### src/rtl/mem_sched_pkg.sv
// rtl/mem_sched_pkg.sv - Shared widths and request record for the memory request scheduler
package mem_sched_pkg;

  localparam int ADDR_W  = 16;
  localparam int DATA_W  = 8;
  localparam int BANK_HI = 15;
  localparam int BANK_LO = 14;
  localparam int REQ_W   = 1 + ADDR_W + DATA_W;

  typedef struct packed {
    logic              we;
    logic [ADDR_W-1:0] addr;
    logic [DATA_W-1:0] wdata;
  } mem_req_t;

endpackage

### src/rtl/sync_fifo.sv
// rtl/sync_fifo.sv - Synchronous FIFO with occupancy count and full/empty flags
module sync_fifo #(
  parameter int WIDTH = 8,
  parameter int DEPTH = 4
) (
  input  logic                       clk,
  input  logic                       rst,
  input  logic                       push,
  input  logic [WIDTH-1:0]           wdata,
  input  logic                       pop,
  output logic [WIDTH-1:0]           rdata,
  output logic                       full,
  output logic                       empty,
  output logic [$clog2(DEPTH+1)-1:0] count
);

  localparam int PTR_W = $clog2(DEPTH);
  localparam int CNT_W = $clog2(DEPTH + 1);

  logic [WIDTH-1:0] storage [DEPTH];
  logic [PTR_W-1:0] wr_ptr;
  logic [PTR_W-1:0] rd_ptr;
  logic             do_push;
  logic             do_pop;

  // A full FIFO refuses a push even when it is popping in the same cycle.
  assign full    = (count == CNT_W'(DEPTH));
  assign empty   = (count == '0);
  assign do_push = push && !full;
  assign do_pop  = pop && !empty;
  assign rdata   = storage[rd_ptr];

  // Pointer and occupancy bookkeeping; pointers wrap naturally at a power-of-2 depth
  always_ff @(posedge clk or posedge rst) begin
    if (rst) begin
      wr_ptr <= '0;
      rd_ptr <= '0;
      count  <= '0;
    end else begin
      if (do_push) wr_ptr <= wr_ptr + 1'b1;
      if (do_pop)  rd_ptr <= rd_ptr + 1'b1;
      case ({do_push, do_pop})
        2'b10:   count <= count + 1'b1;
        2'b01:   count <= count - 1'b1;
        default: count <= count;
      endcase
    end
  end

  // Entry storage; left unreset because count alone decides which entries are live
  always_ff @(posedge clk) begin
    if (do_push) storage[wr_ptr] <= wdata;
  end

endmodule

### src/rtl/mem_req_scheduler.sv
// rtl/mem_req_scheduler.sv - In-order request issue to composite_memory with credit-limited read returns
module mem_req_scheduler
  import mem_sched_pkg::*;
#(
  parameter int REQ_DEPTH = 4,
  parameter int RSP_DEPTH = 4,
  parameter int READ_LAT  = 1
) (
  input  logic              clk,
  input  logic              rst,
  input  logic              req_valid,
  output logic              req_ready,
  input  logic              req_we,
  input  logic [ADDR_W-1:0] req_addr,
  input  logic [DATA_W-1:0] req_wdata,
  output logic              rsp_valid,
  input  logic              rsp_ready,
  output logic [DATA_W-1:0] rsp_data,
  output logic              mem_we,
  output logic [ADDR_W-1:0] mem_addr,
  output logic [DATA_W-1:0] mem_din,
  input  logic [DATA_W-1:0] mem_dout,
  output logic              busy
);

  localparam int REQ_CNT_W = $clog2(REQ_DEPTH + 1);
  localparam int CNT_W     = $clog2(RSP_DEPTH + 1);

  mem_req_t               req_in;
  mem_req_t               req_head;
  logic [REQ_W-1:0]       req_head_bits;
  logic                   req_push;
  logic                   req_full;
  logic                   req_empty;
  logic [REQ_CNT_W-1:0]   req_count;

  logic                   rsp_push;
  logic                   rsp_pop;
  logic                   rsp_full;
  logic                   rsp_empty;
  logic [CNT_W-1:0]       rsp_count;

  logic [CNT_W-1:0]       inflight;
  logic [READ_LAT:0]      rd_mark;
  logic                   credit_ok;
  logic                   issue;
  logic                   issue_rd;

  assign req_in    = '{we: req_we, addr: req_addr, wdata: req_wdata};
  assign req_head  = mem_req_t'(req_head_bits);
  assign req_ready = !req_full;
  assign req_push  = req_valid && req_ready;

  sync_fifo #(
    .WIDTH (REQ_W),
    .DEPTH (REQ_DEPTH)
  ) u_req_fifo (
    .clk   (clk),
    .rst   (rst),
    .push  (req_push),
    .wdata (req_in),
    .pop   (issue),
    .rdata (req_head_bits),
    .full  (req_full),
    .empty (req_empty),
    .count (req_count)
  );

  // A read may only leave when its data is guaranteed a response slot; a blocked
  // read holds the head, so everything behind it waits too.
  assign credit_ok = ({1'b0, rsp_count} + {1'b0, inflight}) < (CNT_W + 1)'(RSP_DEPTH);
  assign issue     = !req_empty && (req_head.we || credit_ok);
  assign issue_rd  = issue && !req_head.we;

  // Drive the memory pins from the FIFO head; we is a single-cycle strobe per write
  always_ff @(posedge clk or posedge rst) begin
    if (rst) begin
      mem_we   <= 1'b0;
      mem_addr <= '0;
      mem_din  <= '0;
    end else if (issue) begin
      mem_we   <= req_head.we;
      mem_addr <= req_head.addr;
      mem_din  <= req_head.wdata;
    end else begin
      mem_we   <= 1'b0;
    end
  end

  // Mark issued reads until their data is on mem_dout, and count them as in flight
  always_ff @(posedge clk or posedge rst) begin
    if (rst) begin
      rd_mark  <= '0;
      inflight <= '0;
    end else begin
      rd_mark <= {rd_mark[READ_LAT-1:0], issue_rd};
      case ({issue_rd, rsp_push})
        2'b10:   inflight <= inflight + 1'b1;
        2'b01:   inflight <= inflight - 1'b1;
        default: inflight <= inflight;
      endcase
      assert (!(rsp_push && rsp_full));
    end
  end

  // Data is captured on the edge the read mark leaves the tracker
  assign rsp_push  = rd_mark[READ_LAT];
  assign rsp_valid = !rsp_empty;
  assign rsp_pop   = rsp_valid && rsp_ready;

  sync_fifo #(
    .WIDTH (DATA_W),
    .DEPTH (RSP_DEPTH)
  ) u_rsp_fifo (
    .clk   (clk),
    .rst   (rst),
    .push  (rsp_push),
    .wdata (mem_dout),
    .pop   (rsp_pop),
    .rdata (rsp_data),
    .full  (rsp_full),
    .empty (rsp_empty),
    .count (rsp_count)
  );

  assign busy = (req_count != '0) || (inflight != '0);

endmodule

### config.mk
export PLATFORM = asap7
export DESIGN_NAME = mem_req_scheduler
export DESIGN_NICKNAME = d
export VERILOG_FILES = /design/src/rtl/mem_sched_pkg.sv /design/src/rtl/sync_fifo.sv /design/src/rtl/mem_req_scheduler.sv
export SDC_FILE = /design/constraint.sdc
export NUM_CORES = 1
export LEC_CHECK = 0
export ABC_CLOCK_PERIOD_IN_PS = 195
export BUFFER_PORTS_ARGS = -buffer_cell BUFx2_ASAP7_75t_R
export CAP_MARGIN = 20
export CORE_MARGIN = 1
export CORE_UTILIZATION = 50
export CORNER = BC
export CTS_BUF_LIST = BUFx4_ASAP7_75t_R BUFx8_ASAP7_75t_R
export DETAILED_ROUTE_END_ITERATION = 8
export GPL_ROUTABILITY_DRIVEN = 1
export PLACE_DENSITY_LB_ADDON = 0.12
export SLEW_MARGIN = 25
export SYNTH_ARGS = -nofsm -noshare
export SYNTH_HDL_FRONTEND = slang
export SYNTH_SLANG_ARGS = --single-unit
### constraint.sdc
# times in ps, capacitances in fF
create_clock -name clk -period 195 [get_ports clk]
set_clock_uncertainty 5 [all_clocks]
set_input_delay 19.5 -clock clk [delete_from_list [all_inputs] [get_ports clk]]
set_output_delay 19.5 -clock clk [all_outputs]
set_load 3 [all_outputs]
==> impl_metrics.toml, run 1 <==
[timing]
fin_ws_ps = -31.24
drv_slew = 0
tightest_slew_ps = 120.1
fin_tns_setup_ps = -379.3
maxSlewHeadroom = 0.6248
fmax_ghz = 4.420
fin_crit_ps = 226.2
period_share = 1.160
hold_viol = 0
rsz0062_at_grt = "true"
setup_violations = 38

[route]
wl_m2_um = 888
ant_nets = 0
drt_iter0_drc = 150
drc = 0
wirelength_um = 2110
routed_via_density = 6.385
dr.max_layer_used = "M5"
dr_wl_m4_um = 116
wl_per_cell_um = 1.704
route.m3.wl_um = 1057
vias = 7905
first_pass_iters = 4

[global_routing]
grt_usage = 0.08820
grt_pass1_wl_um = 3464
grt_pass1_vias = 7457
grt_overflow_total = 0
grt_max_degree = 45

[pwr]
p_leak_nw = 82.60
finalPower_w = 0.008586
switching_share = 0.3495
switching_power_w = 0.003001
intPower_w = 0.005585
pwr-share-comb = 0.519
power_density_nw_per_um2 = 60290
max-vdd-ir-drop_v = 0.01597
clkPwrFrac = 0.118
p_seq_frac = 0.364

[final_layout]
final_cells = 1238
nets = 1150
diodes = 0
postLayoutCellArea_um2 = 142.4
drive_above_1_share = 0.3623
fill_cells = 1277
area_growth_pct = 22.89

[floorplanning]
io-pin-count = 73
die-area_um2 = 296.6
placement_rows = 56
die_w_um = 17.22
start_util = 0.5051
core_area_um2 = 229.4
die-height_um = 17.22

[logic_synthesis]
synth_most_common_cell = "AO21x1"
yosysWarnings = 1
synth_area_leader_cell = "DFFHQNx1"
ys.flop_type = "DFFHQNx1"
ys_ff_latch = 176
synth_area_per_cell_um2 = 0.1337
ys_seq_area_frac = 0.4761
syn-cell-area_um2 = 115.9
synth_common_cells = "AO21x1, DFFHQNx1, NOR2x1"
synth_cell_types = 31
synth.top_cell.area_share = 0.3322
async_flop_share = 0.2500
synthCells = 867
yosys-top-cells-area = "DFFHQNx1, DFFASRHQNx1, AO21x1"

[worst_setup_path]
cp.required_ps = 171
crit_start = "u_rsp_fifo.rd_ptr[0]"
rr_startpoint = "u_req_fifo.rd_ptr[0]"
crit_end = "rsp_data[6]"
reg2reg_depth = 6
worstSetupPathType = "reg -> out"
reg2reg_to = "mem_din[5]"
regToRegSetupSlack_ps = -8
arrival_ps = 202
critPathLaunchType = "flop"
endpoint_kind = "output port"
path_max_fanout = 14

[placement]
place.gp.congestion = 0.5553
placed_cells = 1086
dp_hpwl_um = 1412
placed_area_um2 = 126.7
dp_worst_setup_slack_ps = -5.075
io_buffers = 72

[clocking]
clk_latency_ps = 59
htreeDepth = 4
cts.sinks = 176
cts_buffer_depth = 2
numCtsBuffers = 17
cts_root_buffer = "BUFx4"
clk_pin_slew_worst_paths_ps = 15
cts_tree = "done"

[run]
max-cap-violations = 0

[status]
outcome = "complete, but fails checks"
violations = "setup timing"

[worst_hold_path]
whs_path_depth = 5
hold_class = "in -> reg"
critical path: stages (launching register included):
cell,delay (ps)
DFFASRHQNx1,53
BUFx6f,22
NAND2x1,7
OA211x2,26
AO21x1,17
BUFx3,15
metrics by stage:
stage | util | hold WS, ps
global placement | 0.5523 | 28.73
global route | 0.6207 | 0.9779
detailed placement | 0.5523 | 29.18
finish | 0.6207 | 2.399
floorplan | - | 18.08
CTS | 0.6134 | 0.2229
worst min-delay path by stage:
stage / from / end / slack [ps]
floorplan: mem_dout[0] / u_rsp_fifo.storage[1][0] / 18
global placement: rd_mark[0] / rd_mark[1] / 29
detailed placement: rd_mark[0] / rd_mark[1] / 29
CTS: rsp_ready / u_rsp_fifo.count[2] / 0.2
global route: rsp_ready / u_rsp_fifo.rd_ptr[0] / 1
finish: rsp_ready / u_rsp_fifo.count[2] / 2
layer usage:
layer,global-route usage,up-vias
M1,-,3293
M2,0.2060,4277
M3,0.1812,275
M4,0.02000,60
M5,0.02286,0
M6,0,0
M7,0,-
what timing repair did:
action | in CTS | in global routing
hold endpoints to repair | 182 | 0
setup buffers | 8 | 5
hold buffers | 106 | 0
gates cloned | 1 | 0
resized for setup | 29 | 25
pin swaps | 8 | 7
setup endpoints to repair | 37 | 82
registers in the layout, indices dropped and copies added, names as in the netlist:
signal	count
u_rsp_fifo.storage	32
u_req_fifo.storage	100
u_rsp_fifo.wr_ptr	2
u_req_fifo.wr_ptr	2
u_req_fifo.rd_ptr	2
rd_mark	2
u_req_fifo.count	3
inflight	3
mem_we	1
mem_din	8
mem_addr	16
u_rsp_fifo.count	3
u_rsp_fifo.rd_ptr	2
power by group through the flow:
stage	Sequential (W)	Combinational, W	Clock, W
floorplan	0.00311	0.00363	0
finish	0.00312	0.00445	0.00101
global route	0.00316	0.00465	0.00106
detailed placement	0.00317	0.00415	0
global placement	0.00317	0.00412	0
CTS	0.00313	0.00437	0.00103
kinds of logic after synthesis:
logic type,after synthesis,share of synthesized area
buffers and inverters,162,0.08241
AND/OR/NAND/NOR,260,0.1990
XOR/XNOR,16,0.02214
other,1,0.0003775
AO/OA/AOI/OAI,252,0.2199
flip-flops,176,0.4761
cells in the final DEF (no fill, tap or decap), types with 2 or more instances in the layout:
cell	n
BUFx2	167
AO21x1	145
DFFHQNx1	132
NOR2x1	124
INVx1	99
NAND2x1	62
OA211x2	57
BUFx3	48
DFFASRHQNx1	44
TIEHIx1	44
OR3x1	30
OA21x2	26
BUFx6f	22
BUFx8	18
XNOR2x2	16
AND4x1	13
OR2x2	9
OAI21x1	8
AND2x2	6
INVx4	5
AND3x1	5
BUFx12f	5
OAI22x1	3
AOI21x1	3
AO211x2	3
INVx3	3
AND2x4	3
BUFx4	3
AOI211x1	2
OR5x1	2
INVx2	2
AND3x2	2
INVx6	2
BUFx4f	2
layout make-up:
type | instances | area, um^2 | area share
tie cells | 44 | 1.925 | 0.01351
clock inverters | 11 | 1.210 | 0.008498
flip-flops and latches | 176 | 55.17 | 0.3874
repair buffers | 244 | 21.13 | 0.1484
multi-input cells | 528 | 51.70 | 0.3631
clock buffers | 21 | 3.455 | 0.02427
well taps | 112 | 3.266 | 0.02293
inverters | 102 | 4.549 | 0.03194
Power figures use the tool's default switching activity.
==> inputs of run 2 (changes only) <==
- TNS_END_PERCENT: not set -> 50
==> impl_metrics.toml, run 2 (synthesis results as in run 1) <==
[status]
outcome = "complete, but fails checks"
violations = "setup timing"

[clocking]
cts.sinks = 176
cts_root_buffer = "BUFx4"
cts_tree = "done"
cts_buffer_depth = 2
numCtsBuffers = 17
clk_pin_slew_worst_paths_ps = 16
clk_latency_ps = 61
htreeDepth = 4

[pwr]
max-vdd-ir-drop_v = 0.01693
p_leak_nw = 81.44
power_density_nw_per_um2 = 60750

[final_layout]
final_common_cell = "BUFx2"
largest_reg_flops = 100
diodes = 0
final_cells = 1232
nets = 1144
multiInputGateArea_um2 = 51.80
area_growth_pct = 22.55
regMostFlops = "u_req_fifo.storage"
layout_common_cells = "BUFx2, AO21x1, DFFHQNx1, NOR2x1, INVx1"
fill_cells = 1226
reg_top3 = "u_req_fifo.storage (100), u_rsp_fifo.storage (32), mem_addr (16)"
drive_above_1_share = 0.3643
seq_area_um2 = 55.17

[timing]
fin_crit_ps = 256.2
tightest_slew_ps = 226.8
fin_tns_setup_ps = -1163
fin_ws_ps = -61.22
fmax_ghz = 3.903
drv_slew = 0
hold_viol = 0
hold_ws_ps = 1.627
rsz0062_at_grt = "true"
setup_violations = 39
maxSlewHeadroom = 0.2912
period_share = 1.314

[worst_setup_path]
regToRegSetupSlack_ps = -61
critPathLaunchType = "flop"
reg2reg_depth = 5
worstSetupPathType = "reg -> reg"
reg2reg_to = "mem_din[0]"
path_max_fanout = 97
rr_startpoint = "u_req_fifo.rd_ptr[1]"
endpoint_kind = "flop"
crit_end = "mem_din[0]"
crit_start = "u_req_fifo.rd_ptr[1]"
arrival_ps = 297
cp.required_ps = 236

[route]
vias = 7897
drc = 0
wl_per_cell_um = 1.721
drt_iter0_drc = 158
first_pass_iters = 3
ant_nets = 0
routed_via_density = 6.410
wirelength_um = 2120

[floorplanning]
die_w_um = 17.22
start_util = 0.5051
die-height_um = 17.22
die-area_um2 = 296.6
placement_rows = 56
core_area_um2 = 229.4
io-pin-count = 73

[worst_hold_path]
hold_class = "in -> reg"
hp-start = "rsp_ready"

[placement]
dp_hpwl_um = 1367
placed_cells = 1080
place.gp.congestion = 0.5724
io_buffers = 72

[global_routing]
grt_usage = 0.08804
grt_pass1_vias = 7314
grt_max_degree = 98
grt_pass1_wl_um = 3455
grt_overflow_total = 0

[run]
max-cap-violations = 0
==> run 2: cell count changes in the layout (fill, tap and decap cells not counted), moves of 3 or more <==
| cell | previous run | this run |
|---|---|---|
| BUFx3 | 48 | 39 |
| NAND2x2 | 1 | 9 |
| BUFx12f | 5 | 1 |
| CKINVDCx5p33 | 1 | 4 |
| BUFx2 | 167 | 174 |
| NAND2x1 | 62 | 54 |
==> run 2: cell type report <==
cell class | count | share of cell area
flip-flops and latches | 176 | 0.3885
multi-input cells | 528 | 0.3648
repair buffers | 238 | 0.1417
inverters | 102 | 0.03193
well taps | 112 | 0.02300
clock buffers | 19 | 0.02187
clock inverters | 13 | 0.01468
tie cells | 44 | 0.01355
==> run 2: stage by stage <==
step / worst slack (ps) / power (W) / instance area, um^2 / util
detailed placement: -2.806 / 0.007325 / 126.4 / 0.5510
floorplan: -11.97 / 0.006744 / 117.8 / -
global placement: -1.041 / 0.007295 / 126.4 / 0.5510
CTS: -31.24 / 0.008467 / 140.6 / 0.6126
global route: -43.71 / 0.008911 / 142.0 / 0.6190
finish: -61.22 / 0.008627 / 142.0 / 0.6190
==> run 2: worst min path at each step <==
| stage | cells after the start | end |
|---|---|---|
| global route | 4 | u_rsp_fifo.rd_ptr[0] |
| CTS | 5 | u_rsp_fifo.count[2] |
| floorplan | 1 | u_rsp_fifo.storage[1][0] |
| finish | 4 | u_rsp_fifo.rd_ptr[0] |
| global placement | 1 | rd_mark[1] |
| detailed placement | 1 | rd_mark[1] |
==> run 2: critical path: stages, from the launching register on <==
cell and delay [ps]:
DFFASRHQNx1 52, BUFx24 29, NAND2x1 36, OA211x2 25
OR3x1 13, OA21x2 15
==> run 2: where the power goes <==
| part | internal, W | switching [W] | leakage, nW |
|---|---|---|---|
| Clock | 0.000457 | 0.000543 | 3.64 |
| Sequential | 0.00263 | 0.000504 | 25.8 |
| Combinational | 0.00250 | 0.00200 | 52.0 |
| Total | 0.00558 | 0.00304 | 81.4 |
==> run 2: repair_timing <==
item	4_1_cts	5_1_grt
gates cloned	2	2
endpoints found under the setup margin	35	47
pin swaps	6	16
endpoints found under the hold margin	182	0
hold buffers	110	0
setup buffers	5	1
resized for setup	14	29
==> run 2: layer usage <==
layer | global-route usage | up-vias | wire (um)
M7 | 0 | - | 0
M3 | 0.1759 | 321 | 1026
M6 | 0 | 0 | 0
M1 | - | 3282 | -
M2 | 0.2123 | 4232 | 907
M4 | 0.02170 | 62 | 138
M5 | 0.02043 | 0 | 47
==> inputs of run 3 (changes only) <==
- ABC_CLOCK_PERIOD_IN_PS: 195 -> 267
- SLEW_MARGIN: 25 -> not set
- clock period: 195 -> 267 ps (I/O delays scaled with it)
==> impl_metrics.toml, run 3 (synthesis results as in run 1) <==
[status]
outcome = "complete, no violations"

[clocking]
cts_root_buffer = "BUFx4"
clk_pin_slew_worst_paths_ps = 16
cts.sinks = 176
numCtsBuffers = 17
clk_latency_ps = 61
cts_tree = "done"
cts_setup_buffers = 0
cts_buffer_depth = 2
htreeDepth = 4

[placement]
io_buffers = 72
dp_hpwl_um = 1272
place.gp.congestion = 0.5334

[floorplanning]
die_w_um = 17.22
placement_rows = 56
die-height_um = 17.22
die-area_um2 = 296.6
start_util = 0.5051
io-pin-count = 73
core_area_um2 = 229.4

[run]
max-cap-violations = 0

[route]
wl_per_cell_um = 1.721
dr_wl_m4_um = 88
drc = 0
wirelength_um = 2034
wl_m2_um = 894
drt_iter0_drc = 91
ant_nets = 0
route.m3.wl_um = 1005
dr.max_layer_used = "M5"
first_pass_iters = 4
vias = 7611
routed_via_density = 6.439

[worst_setup_path]
cp.required_ps = 235
path_max_fanout = 26
reg2reg_depth = 5
cp_slowest_stage_delay_ps = 40
crit_end = "rsp_data[1]"
regToRegSetupSlack_ps = 26
crit_start = "u_rsp_fifo.rd_ptr[0]"
rr_startpoint = "u_req_fifo.rd_ptr[0]"
critPathBufInv = 3
cpMaxStageDelayCell = "DFFASRHQNx1"
arrival_ps = 217
worstSetupPathType = "reg -> out"
critPathLaunchType = "flop"
path_depth = 5
path_cells = "BUFx3 -> INVx2 -> OAI21x1 -> AO21x1 -> BUFx2"
cp_top_family = "buffers and inverters"
reg2reg_to = "u_req_fifo.rd_ptr[1]"
endpoint_kind = "output port"

[pwr]
power_density_nw_per_um2 = 43960
p_leak_nw = 75.32
switching_share = 0.3598
p_seq_frac = 0.385
intPower_w = 0.003831
max-vdd-ir-drop_v = 0.01380
finalPower_w = 0.005984
clkPwrFrac = 0.127
switching_power_w = 0.002153
pwr-share-comb = 0.488

[timing]
fmax_ghz = 4.017
fin_tns_setup_ps = 0
rsz0062_at_grt = "false"
fin_crit_ps = 248.9
hold_viol = 0
tightest_slew_ps = 140.6
drv_slew = 0
setup_violations = 0
maxSlewHeadroom = 0.5605
period_share = 0.9323

[global_routing]
grt_max_degree = 98
grt_pass1_wl_um = 3302
grt_usage = 0.08422
grt_overflow_total = 0
grt_pass1_vias = 7032

[final_layout]
diodes = 0
largest_reg_flops = 100
fill_cells = 1281
drive_above_1_share = 0.3215
reg_top3 = "u_req_fifo.storage (100), u_rsp_fifo.storage (32), mem_addr (16)"
final_common_cell = "BUFx2"
area_growth_pct = 17.46
regMostFlops = "u_req_fifo.storage"
layout_common_cells = "BUFx2, AO21x1, DFFHQNx1, NOR2x1, INVx1"
nets = 1094

[worst_hold_path]
hold_class = "in -> async"
==> run 3: cell types whose count changed in the layout (fill, tap and decap cells not counted), moves of 2 or more <==
cell          before  now
BUFx3             39   13
BUFx6f            22    8
NAND2x1           54   63
NAND2x2            9    0
BUFx2            174  167
CKINVDCx6p67       0    3
BUFx4              3    1
CKINVDCx5p33       4    2
INVx2              3    1
==> run 3: power by group through the flow <==
stage	Combinational [W]	Sequential, W	Clock, W
after global placement	0.00286	0.00234	0
after floorplan	0.00265	0.00227	0
final	0.00292	0.00230	0.000761
after detailed placement	0.00287	0.00234	0
after CTS	0.00293	0.00231	0.000770
after global routing	0.00306	0.00233	0.000799
==> run 3: repair_timing <==
item | 4_1_cts | 5_1_grt
resized for setup | 1 | 0
setup endpoints to repair | 5 | 0
hold endpoints to repair | 154 | 17
hold buffers | 88 | 7
==> run 3: worst min-delay path by stage <==
stage / startpoint / end / cells past startpoint
global route: req_addr[13] / u_req_fifo.storage[2][21] / 4
finish: rst / u_rsp_fifo.rd_ptr[1] / 3
detailed placement: rd_mark[0] / rd_mark[1] / 1
floorplan: mem_dout[0] / u_rsp_fifo.storage[1][0] / 1
global placement: rd_mark[0] / rd_mark[1] / 1
CTS: req_wdata[5] / u_req_fifo.storage[0][5] / 4
==> run 3: per-layer routing <==
layer,vias up,GRT usage
M1,3182,-
M2,4139,0.2001
M3,231,0.1700
M4,59,0.02144
M5,0,0.01962
M6,0,0
M7,-,0
==> run 3: per-stage QoR <==
| step | util | setup slack [ps] | instances | hold slack [ps] | area (um^2) |
|---|---|---|---|---|---|
| 6_report | 0.5933 | 18.07 | 1182 | 1.512 | 136.1 |
| 4_1_cts | 0.5911 | 17.42 | 1175 | 0.03873 | 135.6 |
| 5_1_grt | 0.5933 | 9.384 | 1182 | 0.05990 | 136.1 |
| 2_1_floorplan | - | 60.03 | 910 | 25.28 | 117.8 |
| 3_3_place_gp | 0.5384 | 34.12 | 1055 | 26.06 | 123.5 |
| 3_5_place_dp | 0.5384 | 28.76 | 1055 | 27.29 | 123.5 |
==> run 3: area by class of cell <==
class,instances,area [um^2],share of cell area
clock buffer,18,3.076,0.02260
sequential,176,55.17,0.4053
inverter,102,4.520,0.03320
tap,112,3.266,0.02399
multi-input combinational,528,51.12,0.3755
tie,44,1.925,0.01414
clock inverter,14,2.566,0.01885
timing repair buffer,188,14.48,0.1064
==> run 3: tightest hold or removal path: cells and delay by family <==
kind | cells | cell delay (ps)
buffers and inverters | 3 | 69
